--- src/rtl/vga_plot_arbiter_pkg.sv ---
// Shared types and constants for the VGA plot-port arbiter.
//   SCREEN_W/SCREEN_H : visible raster size
//   X_W/Y_W/C_W       : default coordinate and colour widths
//   arb_state_t       : arbiter FSM states
//   vga_pixel_t       : one plot-port beat
package vga_plot_arbiter_pkg;

  localparam int unsigned SCREEN_W = 160;
  localparam int unsigned SCREEN_H = 120;
  localparam int unsigned X_W      = 8;
  localparam int unsigned Y_W      = 7;
  localparam int unsigned C_W      = 3;

  typedef enum logic [1:0] {
    IDLE    = 2'd0,
    GRANT   = 2'd1,
    RELEASE = 2'd2
  } arb_state_t;

  typedef struct packed {
    logic [X_W-1:0] x;
    logic [Y_W-1:0] y;
    logic [C_W-1:0] colour;
    logic           plot;
  } vga_pixel_t;

endpackage

--- src/rtl/vga_plot_arbiter_rr_pick.sv ---
// Combinational round-robin picker.
//   req    : request vector
//   last   : index served most recently
//   winner : first set req bit searching last+1, last+2, ... (mod N_REQ)
//   valid  : at least one request present
module rr_pick #(
  parameter int unsigned N_REQ = 3,
  parameter int unsigned IDX_W = 2
) (
  input  logic [N_REQ-1:0] req,
  input  logic [IDX_W-1:0] last,
  output logic [IDX_W-1:0] winner,
  output logic             valid
);

  // Walk from the farthest candidate back to the nearest so the nearest set bit wins.
  always_comb begin
    logic [IDX_W-1:0] idx;
    idx    = '0;
    winner = '0;
    valid  = 1'b0;
    for (int unsigned k = N_REQ; k >= 1; k--) begin
      idx = IDX_W'((32'(last) + k) % N_REQ);
      if (req[idx]) begin
        winner = idx;
        valid  = 1'b1;
      end
    end
  end

endmodule

--- src/rtl/vga_plot_arbiter.sv ---
// Shares one VGA adapter plot port between N_REQ drawing engines.
//   clk, rst            : clock and async active-high reset
//   req                 : engine i wants the port
//   eng_done/eng_plot   : per-engine done and plot strobes
//   eng_x/eng_y/eng_col : packed per-engine pixel fields
//   gnt                 : one-hot grant, doubles as engine start
//   vga_*               : muxed plot port to the adapter (combinational)
//   busy                : a grant is active
//   timeout             : one-cycle pulse when the watchdog reclaims the port
module vga_plot_arbiter #(
  parameter int unsigned N_REQ   = 3,
  parameter int unsigned X_W     = vga_plot_arbiter_pkg::X_W,
  parameter int unsigned Y_W     = vga_plot_arbiter_pkg::Y_W,
  parameter int unsigned C_W     = vga_plot_arbiter_pkg::C_W,
  parameter int unsigned TIMEOUT = 20000,
  parameter int unsigned TO_W    = 16
) (
  input  logic                   clk,
  input  logic                   rst,
  input  logic [N_REQ-1:0]       req,
  input  logic [N_REQ-1:0]       eng_done,
  input  logic [N_REQ-1:0]       eng_plot,
  input  logic [N_REQ*X_W-1:0]   eng_x,
  input  logic [N_REQ*Y_W-1:0]   eng_y,
  input  logic [N_REQ*C_W-1:0]   eng_colour,
  output logic [N_REQ-1:0]       gnt,
  output logic [X_W-1:0]         vga_x,
  output logic [Y_W-1:0]         vga_y,
  output logic [C_W-1:0]         vga_colour,
  output logic                   vga_plot,
  output logic                   busy,
  output logic                   timeout
);

  import vga_plot_arbiter_pkg::*;

  localparam int unsigned IDX_W = $clog2(N_REQ);

  arb_state_t       state_q;
  logic [N_REQ-1:0] gnt_q;
  logic             busy_q;
  logic             timeout_q;
  logic [TO_W-1:0]  wd_q;
  logic [IDX_W-1:0] last_q;
  logic [IDX_W-1:0] win_q;

  logic [IDX_W-1:0] pick_idx;
  logic             pick_valid;

  rr_pick #(
    .N_REQ (N_REQ),
    .IDX_W (IDX_W)
  ) u_pick (
    .req    (req),
    .last   (last_q),
    .winner (pick_idx),
    .valid  (pick_valid)
  );

  // Arbiter FSM with watchdog; RELEASE gives the engine a start-low cycle to clear done.
  always_ff @(posedge clk or posedge rst) begin
    if (rst) begin
      state_q   <= IDLE;
      gnt_q     <= '0;
      busy_q    <= 1'b0;
      timeout_q <= 1'b0;
      wd_q      <= '0;
      last_q    <= IDX_W'(N_REQ - 1);
      win_q     <= '0;
    end else begin
      timeout_q <= 1'b0;
      case (state_q)
        IDLE: begin
          if (pick_valid) begin
            state_q <= GRANT;
            win_q   <= pick_idx;
            gnt_q   <= N_REQ'(1) << pick_idx;
            busy_q  <= 1'b1;
            wd_q    <= '0;
          end
        end
        GRANT: begin
          // done wins over a coincident watchdog expiry
          if (eng_done[win_q]) begin
            state_q <= RELEASE;
            gnt_q   <= '0;
            busy_q  <= 1'b0;
          end else if (wd_q == TO_W'(TIMEOUT - 1)) begin
            state_q   <= RELEASE;
            gnt_q     <= '0;
            busy_q    <= 1'b0;
            timeout_q <= 1'b1;
          end else begin
            wd_q <= wd_q + TO_W'(1);
          end
        end
        RELEASE: begin
          state_q <= IDLE;
          last_q  <= win_q;
          wd_q    <= '0;
        end
        default: begin
          state_q <= IDLE;
          gnt_q   <= '0;
          busy_q  <= 1'b0;
        end
      endcase
    end
  end

  // Zero-latency plot mux; only the granted engine reaches the adapter.
  always_comb begin
    vga_x      = '0;
    vga_y      = '0;
    vga_colour = '0;
    vga_plot   = 1'b0;
    if (state_q == GRANT) begin
      for (int i = 0; i < N_REQ; i++) begin
        if (win_q == IDX_W'(i)) begin
          vga_x      = eng_x[i*X_W +: X_W];
          vga_y      = eng_y[i*Y_W +: Y_W];
          vga_colour = eng_colour[i*C_W +: C_W];
          vga_plot   = eng_plot[i];
        end
      end
    end
  end

  assign gnt     = gnt_q;
  assign busy    = busy_q;
  assign timeout = timeout_q;

endmodule

--- config.mk ---
export PLATFORM = asap7
export DESIGN_NAME = vga_plot_arbiter
export DESIGN_NICKNAME = d
export VERILOG_FILES = /design/src/rtl/vga_plot_arbiter_pkg.sv /design/src/rtl/vga_plot_arbiter_rr_pick.sv /design/src/rtl/vga_plot_arbiter.sv
export SDC_FILE = /design/constraint.sdc
export NUM_CORES = 1
export LEC_CHECK = 0
export BUFFER_PORTS_ARGS = -buffer_cell BUFx2_ASAP7_75t_R
export CAP_MARGIN = 10
export CORE_ASPECT_RATIO = 0.7
export CORE_MARGIN = 0.5
export CORE_UTILIZATION = 30
export CORNER = WC
export CTS_CLUSTER_SIZE = 12
export DETAILED_ROUTE_END_ITERATION = 10
export MAX_ROUTING_LAYER = M5
export PLACE_DENSITY_LB_ADDON = 0.05
export SLEW_MARGIN = 20
export SYNTH_ARGS = -nofsm -noshare
export SYNTH_HDL_FRONTEND = slang
export SYNTH_HIERARCHICAL = 1
export SYNTH_MINIMUM_KEEP_SIZE = 0
export SYNTH_SLANG_ARGS = --single-unit
--- constraint.sdc ---
# times in ps, capacitances in fF
create_clock -name clk -period 595 [get_ports clk]
set_clock_uncertainty 15 [all_clocks]
set_input_delay 119 -clock clk [delete_from_list [all_inputs] [get_ports clk]]
set_output_delay 119 -clock clk [all_outputs]
set_load 5 [all_outputs]
Yosys cells after proc, flatten, opt, wreduce, memory -nomap -nowiden:

Cells that the tools add are included.

* input bits: 65
* flip-flop bits (word level): 27
* output and inout bits: 24

* add/sub/neg operators: 4
* bitwise operators: 1
* divide/modulo/power cells: 3
* muxes and demuxes: 49
* shift-type cells: 1
* equality and inequality tests: 9
* magnitude comparators: 4
* reduce and logical (&&, ||, !) cells: 7

Operators with widths (count)
* $mod 32x2->32 const B: 3
* $mux 16: 3
* $pmux 16 s3: 1
* $mux 8: 4
* $mux 7: 4
* $mux 3: 7
* $mux 1: 17
* $add 16x1->16 const B: 1
* $eq 16x15->1 const B: 1
* $lt 2x3->1 const B: 4
* $mux 2: 6
* $pmux 3 s3: 1
* $bmux 1 s2: 4
* $add 2x2->3 const B: 2
* $ne 2x2->1 const B: 3
* $eq 2x1->1 const B: 2
* $eq 2x2->1 const B: 2
* $logic_not 2->1: 2
* $pmux 2 s2: 1
* $reduce_and 2->1: 2
* $reduce_and 4->1: 1
* $add 2x1->3 const B: 1
* $ne 3x3->1 const B: 1
* $pmux 1 s3: 1
* 4 further kinds: 4

Longest topological paths before layout:

Gate-level depths: netlist of the first run.

* depth after elaboration: 10
* gate-level depth with buffers: 8
* depth with buffers taken out: 7

Modules after synthesis:

The synthesis of the first run kept the hierarchy.

By module, submodules not included
* vga_plot_arbiter: cells each 262, seq. area each 10.235 um^2, instances 1, area an instance 31.420 um^2
* rr_pick: cells each 11, seq. area each 0.000 um^2, instances 1, area an instance 1.050 um^2

Least setup slack after synthesis of the first run:

Ideal clock, no wire load.

* kind: register to register
* from: register wd_q[0]
* to: register wd_q[14]
* buffers on the path: 0
* slack: 107.8 ps
* arrival time: 460.2 ps
* library setup time: 12.0 ps
* cell stages (with the launch flop): 6
* cells stage by stage: DFFASRHQNx1 > OR5x2 > OR4x1 > OR4x1 > AO32x1 > AO21x2

* longest elaborated chain between the ends: 4
* elaborated cells between the ends (all ways): 7
* classes of those cells: add/sub (1); eq/ne (2); mux (3); reduce/logical (1)

RTL lines
* from (decl): line vga_plot_arbiter.sv:43 `logic [TO_W-1:0] wd_q;`
* from (signal assigned): line vga_plot_arbiter.sv:94 `wd_q <= wd_q + TO_W'(1);`
* $add 16x1->16: line vga_plot_arbiter.sv:94
* $mux 16: line vga_plot_arbiter.sv:88 `end else if (wd_q == TO_W'(TIMEOUT - 1)) begin`
* $mux 16: line vga_plot_arbiter.sv:84 `if (eng_done[win_q]) begin`
* $pmux 16 s3: line vga_plot_arbiter.sv:72 `case (state_q)`

Several ways; a longest one is shown, not always the timed one. The select of a mux whose other input is x is not followed.
A chain may end at the register's enable or synchronous reset.

Final worst setup path of the first run:

* from: register win_q[1]
* to: output port vga_x[0]

* longest elaborated chain between the ends: 5
* elaborated cells between the ends (all ways): 7
* classes of those cells: eq/ne (2); mux (4); reduce/logical (1)

RTL lines
* from (decl): line vga_plot_arbiter.sv:45 `logic [IDX_W-1:0] win_q;`
* from (signal assigned): line vga_plot_arbiter.sv:76 `win_q <= pick_idx;`
* $logic_not 2->1: line vga_plot_arbiter.sv:119 `if (win_q == IDX_W'(i)) begin`
* $mux 8 (2 in a row): line vga_plot_arbiter.sv:119
* $mux 8 *: line vga_plot_arbiter.sv:119
* $mux 8 *: line vga_plot_arbiter.sv:117 `if (state_q == GRANT) begin`
* to (decl): line vga_plot_arbiter.sv:27 `output logic [X_W-1:0] vga_x,`

Every way passes the cells marked *; elsewhere a longest branch is shown, timed or not.

==> results.sh, run 1 <==
export IMPL_yosysWarningCount=33
export IMPL_dpl_hpwl_um=591
export IMPL_diodes=0
export IMPL_timing_max_cap_violations=0
export IMPL_regArea_um2=10.2
export IMPL_die_w_um=13.4
export IMPL_clock_root_buffer="BUFx4"
export IMPL_mostFrequentLayoutCells="95 x BUFx2, 50 x AND2x2, 32 x AO21x1, 30 x INVx1"
export IMPL_die_h_um=9.70
export IMPL_crit_fanout=20
export IMPL_cts_num_sinks=27
export IMPL_synth_seq_cells=27
export IMPL_relSlewSlack_pct=41.3
export IMPL_r2r_slack_ps=78
export IMPL_drt_first_pass_iters=4
export IMPL_cts_tree="built"
export IMPL_top_level_ports=89
export IMPL_synth_top_area_share_pct=31.5
export IMPL_track_usage_pct=9.76
export IMPL_worstPathArrival_ps=443
export IMPL_drt_initial_drc_count=65
export IMPL_tightest_slew_ps=188
export IMPL_cts_buffers_inserted=3
export IMPL_dpl_cell_count=434
export IMPL_startpoint_type="flip-flop"
export IMPL_post_drt_wl_per_cell_um=1.81
export IMPL_grt_pass1_vias=2724
export IMPL_place_gp_congestion=0.552
export IMPL_status="complete, no violations"
export IMPL_overflow=0
export IMPL_synth_area_um2=32.5
export IMPL_netlist_cell_type_count=30
export IMPL_tns_ps=0
export IMPL_hold_viol=0
export IMPL_syn_area_per_cell_um2=0.119
export IMPL_period_minus_slack_ps=577
export IMPL_ant_nets=0
export IMPL_cts_setup_buffers=0
export IMPL_fillCellCount=606
export IMPL_syn_to_final_growth_pct=26.6
export IMPL_fmaxAchievable_mhz=1730
export IMPL_peakVddDrop_mv=0.680
export IMPL_core_area_um2=107
export IMPL_insertion_delay_ps=81
export IMPL_layout_commonest_cell="BUFx2"
export IMPL_crit_type="flip-flop to output pin"
export IMPL_htree_levels=1
export IMPL_port_buffers=88
export IMPL_r2r_start="wd_q[0]$_DFFE_PP0P_"
export IMPL_drive_gt1_share_pct=46.3
export IMPL_final_instance_count_excl_fill=438
export IMPL_nets=440
export IMPL_synth_area_top_cells="DFFASRHQNx1 32%, AND2x2 13%, AO21x1 8.6%"
export IMPL_p_per_area_nw_per_um2=1550
export IMPL_cellLeakagePower_nw=544
export IMPL_slew_violations=0
export IMPL_start_util_pct=30.4
export IMPL_cts_clk_slew_worst_paths_ps=44
export IMPL_hp_class="input port to async pin"
export IMPL_seq_area_frac_synth_pct=31.5
export IMPL_required_ps=461
export IMPL_drc_errors=0
export IMPL_setup_viol_count_final=0
export IMPL_post_route_period_util_pct=97.0
export IMPL_cts_path_max_buffers=2
export IMPL_fp_dieArea_um2=130
export IMPL_drt_vias_per_instance=6.38
export IMPL_rsz0062_at_grt="false"
export IMPL_num_rows=32
export IMPL_synth_largest_area_cell="DFFASRHQNx1"
export IMPL_grt_max_degree=30
export IMPL_synth_cells=273
export IMPL_rr_worst_depth=5
export IMPL_multi_input_area_um2=18.9
export IMPL_grt_pass1_wl_um=1280
export IMPL_drt_wl_total_um=794
export IMPL_r2r_end="wd_q[14]$_DFFE_PP0P_"
export IMPL_critPathCaptureType="output pin"
export IMPL_dr_total_vias=2794
==> worst max-delay path: stages, from the launching register on <==
cell and delay [ps]:
DFFASRHQNx1 112, BUFx3 61, AND2x2 44, AO21x1 32
AO22x1 38, AND2x2 30, BUFx2 42
==> worst max path at each step <==
stage | startpoint | end | slack, ps | cells after the start
6_report | win_q[1]$_DFFE_PP0P_ | vga_x[0] | 18 | 6
5_1_grt | win_q[1]$_DFFE_PP0P_ | vga_x[1] | 3 | 6
4_1_cts | win_q[1]$_DFFE_PP0P_ | vga_x[0] | 15 | 6
3_5_place_dp | eng_done[0] | gnt[1]$_DFFE_PP0P_ | 70 | 6
3_3_place_gp | eng_done[0] | gnt[1]$_DFFE_PP0P_ | 69 | 6
2_1_floorplan | wd_q[0]$_DFFE_PP0P_ | wd_q[14]$_DFFE_PP0P_ | 108 | 5
==> power by group <==
group	internal (mW)	switching [mW]	leakage, nW
Combinational	0.00563	0.00401	474
Sequential	0.0271	0	60.3
Clock	0.0127	0.0136	9.19
Total	0.0454	0.0176	544
==> sequential cells by signal, summed over array words and instances, names as in the netlist <==
| register | count |
|---|---|
| state_q | 2 |
| busy | 1 |
| gnt | 3 |
| timeout | 1 |
| last_q | 2 |
| win_q | 2 |
| wd_q | 16 |
==> cells in the mapped netlist <==
cell type / instances
AND4x1: 1
NOR2x1: 14
NOR3x1: 1
BUFx6f: 1
AOI221x1: 1
NAND2x1: 7
AOI21x1: 2
OR3x1: 8
TIEHIx1: 1
OR4x1: 6
BUFx2: 24
BUFx3: 1
AND2x2: 50
OR5x1: 2
OR2x2: 5
AO21x1: 32
OA21x2: 7
AND3x1: 2
AO21x2: 1
INVx1: 30
AOI22x1: 1
OR5x2: 2
DFFASRHQNx1: 27
OAI21x1: 4
AO22x1: 19
AO221x1: 2
OA211x2: 6
AO32x1: 13
OR3x2: 1
AND5x1: 2
==> per-stage QoR <==
stage | power (mW) | worst slack (ps) | utilization, % | hold WS [ps] | cell area, um2
after detailed placement | 0.0381 | 69.9 | 38.0 | 88.6 | 40.6
after global placement | 0.0381 | 69.3 | 38.0 | 87.1 | 40.6
after floorplan | 0.0322 | 108 | - | 76.5 | 33.6
after CTS | 0.0642 | 15.1 | 38.5 | 57.4 | 41.1
final | 0.0636 | 18.1 | 38.5 | 56.4 | 41.1
after global routing | 0.0659 | 2.70 | 38.5 | 58.3 | 41.1
==> logic make-up (layout without fill, tap and decap cells) <==
logic type      after synthesis  after routing  synth area share, %
compound gates               88             88                 29.8
simple gates                101            101                 28.4
flops                        27             27                 31.5
buf+inv                      56            131                 10.1
other cells                   1             27                0.135
==> layer usage <==
| layer | up-vias | global-route usage, % | wire length, um |
|---|---|---|---|
| M1 | 1126 | - | - |
| M2 | 1456 | 19.8 | 365 |
| M3 | 143 | 11.9 | 323 |
| M4 | 69 | 2.31 | 50 |
| M5 | 0 | 3.47 | 55 |
| M6 | 0 | - | 0 |
| M7 | - | - | 0 |
==> final cells by class <==
class	instances	share of cell area [%]
multi-input cells	189	46.0
flip-flops and latches	27	24.9
repair buffers	97	17.3
well taps	64	4.54
inverters	30	3.19
tie cells	27	2.87
clock buffers	4	1.24
==> timing repair <==
| action | 4_1_cts | 5_1_grt |
|---|---|---|
| gates resized for setup | 1 | 0 |
| endpoints found under the setup margin | 19 | 0 |
| hold buffers | 0 | 0 |
(Power assumes the default switching activity.)
==> inputs of run 2 (changes only) <==
--- a/config.mk
+++ b/config.mk
@@ -9,12 +9,13 @@
 export CAP_MARGIN = 10
 export CORE_ASPECT_RATIO = 0.7
 export CORE_MARGIN = 0.5
-export CORE_UTILIZATION = 30
+export CORE_UTILIZATION = 45
 export CORNER = WC
 export CTS_CLUSTER_SIZE = 12
 export DETAILED_ROUTE_END_ITERATION = 10
 export MAX_ROUTING_LAYER = M5
 export PLACE_DENSITY_LB_ADDON = 0.05
+export REMOVE_ABC_BUFFERS = 1
 export SLEW_MARGIN = 20
 export SYNTH_ARGS = -nofsm -noshare
 export SYNTH_HDL_FRONTEND = slang
==> run 2 against run 1 <==
  * Sequential power hardly changed
  * Routed wire length is 7.6% lower
  * Combinational power hardly changed
  * Critical path type unchanged
  * Largest power group unchanged
==> results.sh, run 2 (synthesis results as in run 1) <==
export IMPL_hp_class="input port to async pin"
export IMPL_fillCellCount=405
export IMPL_sequentialPowerShare_pct=48.8
export IMPL_drc_errors=0
export IMPL_dpl_cell_area_um2=40.0
export IMPL_fp_dieArea_um2=90.4
export IMPL_drt_first_pass_iters=4
export IMPL_cts_num_sinks=27
export IMPL_largest_register_ffs=16
export IMPL_critPathSlowestCell="DFFASRHQNx1"
export IMPL_r2r_slack_ps=38
export IMPL_critPathCaptureType="output pin"
export IMPL_wl_m3_um=317
export IMPL_switching_share_pct=31.5
export IMPL_wl_m2_um=288
export IMPL_diodes=0
export IMPL_slew_violations=0
export IMPL_num_rows=26
export IMPL_worstPathArrival_ps=446
export IMPL_pre_cts_slack_ps=49.7
export IMPL_grt_pass1_wl_um=1180
export IMPL_cts_tree="built"
export IMPL_startpoint_type="flip-flop"
export IMPL_worstPathCellList="BUFx2 -> AND2x2 -> AO21x1 -> AO22x1 -> AND2x2 -> BUFx2"
export IMPL_ant_nets=0
export IMPL_cts_path_max_buffers=2
export IMPL_insertion_delay_ps=80
export IMPL_drt_initial_drc_count=60
export IMPL_multi_input_area_um2=18.9
export IMPL_mostFrequentLayoutCells="98 x BUFx2, 50 x AND2x2, 32 x AO21x1, 29 x INVx1"
export IMPL_start_util_pct=45.8
export IMPL_r2r_start="wd_q[0]$_DFFE_PP0P_"
export IMPL_regArea_um2=10.2
export IMPL_overflow=0
export IMPL_cellLeakagePower_nw=540
export IMPL_crit_type="flip-flop to output pin"
export IMPL_crit_fanout=6
export IMPL_switching_power_mw=0.0175
export IMPL_period_minus_slack_ps=580
export IMPL_hold_viol=0
export IMPL_timing_max_cap_violations=0
export IMPL_rr_worst_depth=5
export IMPL_status="complete, no violations"
export IMPL_syn_to_final_growth_pct=25.0
export IMPL_required_ps=461
export IMPL_worst_slack_ps=14.9
export IMPL_place_gp_congestion=0.569
export IMPL_layout_commonest_cell="BUFx2"
export IMPL_dr_total_vias=2857
export IMPL_port_buffers=88
export IMPL_r2r_end="wd_q[7]$_DFFE_PP0P_"
export IMPL_setup_viol_count_final=0
export IMPL_drive_gt1_share_pct=46.5
export IMPL_tightest_slew_ps=185
export IMPL_post_route_period_util_pct=97.5
export IMPL_cts_buffers_inserted=3
export IMPL_dr_wl_m4_um=75
export IMPL_final_area_um2=40.6
export IMPL_tns_ps=0
export IMPL_dpl_hpwl_um=562
export IMPL_p_per_area_nw_per_um2=1370
export IMPL_die_h_um=8.11
export IMPL_cts_clk_slew_worst_paths_ps=79
export IMPL_post_drt_wl_per_cell_um=1.72
export IMPL_htree_levels=1
export IMPL_p_clk_share_pct=33.3
export IMPL_fmaxAchievable_mhz=1720
export IMPL_grt_pass1_vias=2702
export IMPL_peakVddDrop_mv=0.701
export IMPL_rsz0062_at_grt="false"
export IMPL_top_level_ports=89
export IMPL_track_usage_pct=12.8
export IMPL_intPower_mw=0.0376
export IMPL_die_w_um=11.2
export IMPL_cpPeakStageDelay_ps=130
export IMPL_core_area_um2=70.9
export IMPL_relSlewSlack_pct=42.3
export IMPL_grt_max_degree=30
export IMPL_top_register="wd_q"
export IMPL_nets=440
export IMPL_clock_root_buffer="BUFx2"
export IMPL_combPwrFrac_pct=17.9
export IMPL_drt_wl_total_um=734
export IMPL_drt_vias_per_instance=6.71
==> run 2: worst max-delay path by stage <==
stage                              start                  to  slack, ps  cells after the start
floorplan           win_q[1]$_DFFE_PP0P_  gnt[1]$_DFFE_PP0P_        -57                      5
detailed placement  win_q[1]$_DFFE_PP0P_  gnt[1]$_DFFE_PP0P_         50                      5
global route        win_q[1]$_DFFE_PP0P_            vga_x[5]          2                      6
global placement    win_q[1]$_DFFE_PP0P_  gnt[1]$_DFFE_PP0P_         53                      5
CTS                 win_q[1]$_DFFE_PP0P_            vga_y[2]         13                      6
finish              win_q[1]$_DFFE_PP0P_            vga_y[1]         15                      6
==> run 2: critical path, delay by kind of cell, from the launching register on <==
family,cells,cell delay [ps]
DFF,1,130
buffers and inverters,2,98
AOI/OAI and AO/OA,2,70
and+or+nand+nor,2,67
==> run 2: per-stage QoR <==
| stage | power, mW | std cells | utilization [%] | hold slack, ps |
|---|---|---|---|---|
| floorplan | 0.0318 | 273 | - | 76.5 |
| global placement | 0.0379 | 419 | 56.4 | 88.8 |
| detailed placement | 0.0380 | 419 | 56.4 | 88.4 |
| CTS | 0.0556 | 424 | 57.0 | 39.1 |
| global route | 0.0573 | 426 | 57.3 | 37.3 |
| finish | 0.0556 | 426 | 57.3 | 34.5 |
==> run 2: final cells by class <==
class	instances	area share, %
Multi-Input combinational cell	189	46.6
Clock inverter	1	0.216
Tie cell	27	2.91
Inverter	30	3.27
Clock buffer	3	0.539
Tap cell	52	3.74
Sequential cell	27	25.2
Timing Repair Buffer	97	17.6
==> run 2: repair_timing <==
item / CTS / global route
hold buffers: 0 / 0
gates resized for setup: 2 / 1
endpoints found under the setup margin: 19 / 7
setup buffers: 1 / 2
==> run 2: layer usage <==
layer  GRT usage [%]  share of wire [%]
M6                 -                  0
M7                 -                  0
M4              3.01                 10
M5              4.50                7.2
M3              17.5                 43
M2              23.9                 39
==> run 2: power by group through the flow <==
stage	Sequential, mW	Combinational [mW]	Clock [mW]
floorplan	0.0281	0.00376	0
global placement	0.0281	0.00982	0
detailed placement	0.0281	0.00993	0
CTS	0.0271	0.00995	0.0185
global route	0.0271	0.0106	0.0196
finish	0.0271	0.00997	0.0185
==> inputs of run 3 (changes only) <==
--- a/config.mk
+++ b/config.mk
@@ -14,7 +14,7 @@
 export CTS_CLUSTER_SIZE = 12
 export DETAILED_ROUTE_END_ITERATION = 10
 export MAX_ROUTING_LAYER = M5
-export PLACE_DENSITY_LB_ADDON = 0.05
+export PLACE_DENSITY_LB_ADDON = 0.2
 export REMOVE_ABC_BUFFERS = 1
 export SLEW_MARGIN = 20
 export SYNTH_ARGS = -nofsm -noshare
==> run 3 against run 2 <==
  * Register-to-register slack improved by 11 ps
  * Routed wire length is 6.0% lower
  * Combinational power is essentially flat
  * Core utilization up 0.10 points
  * Sequential share of layout area about the same
  * Worst hold slack gained 29 ps
  * Via count down 1.3%
  * Final area increased by 0.18%
==> results.sh, run 3 (synthesis results as in run 1) <==
export IMPL_status="complete, no violations"
export IMPL_fmaxAchievable_mhz=1740
export IMPL_grt_pass1_wl_um=1130
export IMPL_num_rows=26
export IMPL_r2r_slack_ps=49
export IMPL_drc_errors=0
export IMPL_timing_max_cap_violations=0
export IMPL_hp_class="input port to async pin"
export IMPL_core_area_um2=70.9
export IMPL_setup_viol_count_final=0
export IMPL_start_util_pct=45.8
export IMPL_crit_fanout=11
export IMPL_critPathCaptureType="output pin"
export IMPL_post_drt_wl_per_cell_um=1.62
export IMPL_hold_buffers=0
export IMPL_drt_initial_drc_count=61
export IMPL_die_w_um=11.2
export IMPL_peakVddDrop_mv=0.681
export IMPL_grt_max_degree=30
export IMPL_top_register="wd_q"
export IMPL_cts_resized=0
export IMPL_dr_total_vias=2820
export IMPL_diodes=0
export IMPL_wl_m2_um=271
export IMPL_cellLeakagePower_nw=543
export IMPL_post_route_period_util_pct=96.3
export IMPL_die_h_um=8.11
export IMPL_htree_levels=1
export IMPL_cts_path_max_buffers=2
export IMPL_insertion_delay_ps=79
export IMPL_drt_vias_per_instance=6.64
export IMPL_clock_root_buffer="BUFx2"
export IMPL_drive_gt1_share_pct=46.1
export IMPL_crit_type="flip-flop to output pin"
export IMPL_worstPathArrival_ps=439
export IMPL_track_usage_pct=12.3
export IMPL_cts_num_sinks=27
export IMPL_rsz0062_at_grt="false"
export IMPL_required_ps=461
export IMPL_wl_m3_um=315
export IMPL_tns_ps=0
export IMPL_cts_buffers_inserted=3
export IMPL_period_minus_slack_ps=573
export IMPL_dr_wl_m4_um=55
export IMPL_layout_commonest_cell="BUFx2"
export IMPL_hold_viol=0
export IMPL_syn_to_final_growth_pct=25.2
export IMPL_ant_nets=0
export IMPL_tightest_slew_ps=208
export IMPL_overflow=0
export IMPL_largest_register_ffs=16
export IMPL_top_level_ports=89
export IMPL_relSlewSlack_pct=35.1
export IMPL_cts_clk_slew_worst_paths_ps=73
export IMPL_slew_violations=0
export IMPL_finalPower_mw=0.0595
export IMPL_p_per_area_nw_per_um2=1460
export IMPL_mostFrequentLayoutCells="96 x BUFx2, 49 x AND2x2, 32 x AO21x1, 30 x INVx1"
export IMPL_fillCellCount=419
export IMPL_cts_setup_buffers=0
export IMPL_dpl_hpwl_um=528
export IMPL_grt_pass1_vias=2738
export IMPL_nets=439
export IMPL_port_buffers=88
export IMPL_drt_first_pass_iters=2
export IMPL_place_gp_congestion=0.574
export IMPL_startpoint_type="flip-flop"
export IMPL_whs_ps=63.3
export IMPL_fp_dieArea_um2=90.4
export IMPL_drt_wl_total_um=690
export IMPL_cts_tree="built"
[run 3: final timing paths]
path,start,end,depth (start not counted)
setup / recovery,win_q[1]$_DFFE_PP0P_,vga_y[4],6
hold / removal,rst,wd_q[15]$_DFFE_PP0P_,2
setup reg to reg,wd_q[0]$_DFFE_PP0P_,wd_q[7]$_DFFE_PP0P_,5
hold reg to reg,wd_q[13]$_DFFE_PP0P_,wd_q[13]$_DFFE_PP0P_,1
max in group asynchronous,rst,wd_q[3]$_DFFE_PP0P_,3
min in group clk,eng_done[1],timeout$_DFF_PP0_,3
[run 3: final cells by class]
| type | count | area [um2] | area share [%] |
|---|---|---|---|
| Inverter | 30 | 1.31 | 3.23 |
| Sequential cell | 27 | 10.2 | 25.2 |
| Tie cell | 27 | 1.18 | 2.90 |
| Timing Repair Buffer | 96 | 7.04 | 17.3 |
| Multi-Input combinational cell | 189 | 19.0 | 46.6 |
| Tap cell | 52 | 1.52 | 3.73 |
| Clock buffer | 4 | 0.423 | 1.04 |
[run 3: metal layers]
metal / up-vias / track usage [%] / share of wire, %
M1: 1124 / - / -
M2: 1457 / 22.4 / 39
M3: 173 / 17.0 / 46
M4: 66 / 2.83 / 8.0
M5: 0 / 4.45 / 7.0
M6: 0 / - / 0
M7: - / - / 0
[run 3: through the flow]
stage	instance area (um2)	utilization (%)	instances	setup WS [ps]
floorplan	31.6	-	273	-56.7
global placement	40.2	56.7	421	58.2
detailed placement	40.2	56.7	421	50.8
CTS	40.6	57.3	425	0.139
global route	40.7	57.4	425	4.47
finish	40.7	57.4	425	21.9
[run 3: power breakdown]
group          internal [mW]  switching, mW
Sequential            0.0271              0
Clock                0.00965         0.0127
Combinational        0.00563        0.00394
Total                 0.0423         0.0166
[run 3: worst max-delay path: stages, from the launching register on]
cell and delay, ps:
DFFASRHQNx1 118, BUFx2 58, AND2x2 41, AO21x1 32, AO22x1 38, AND2x2 30
BUFx2 42
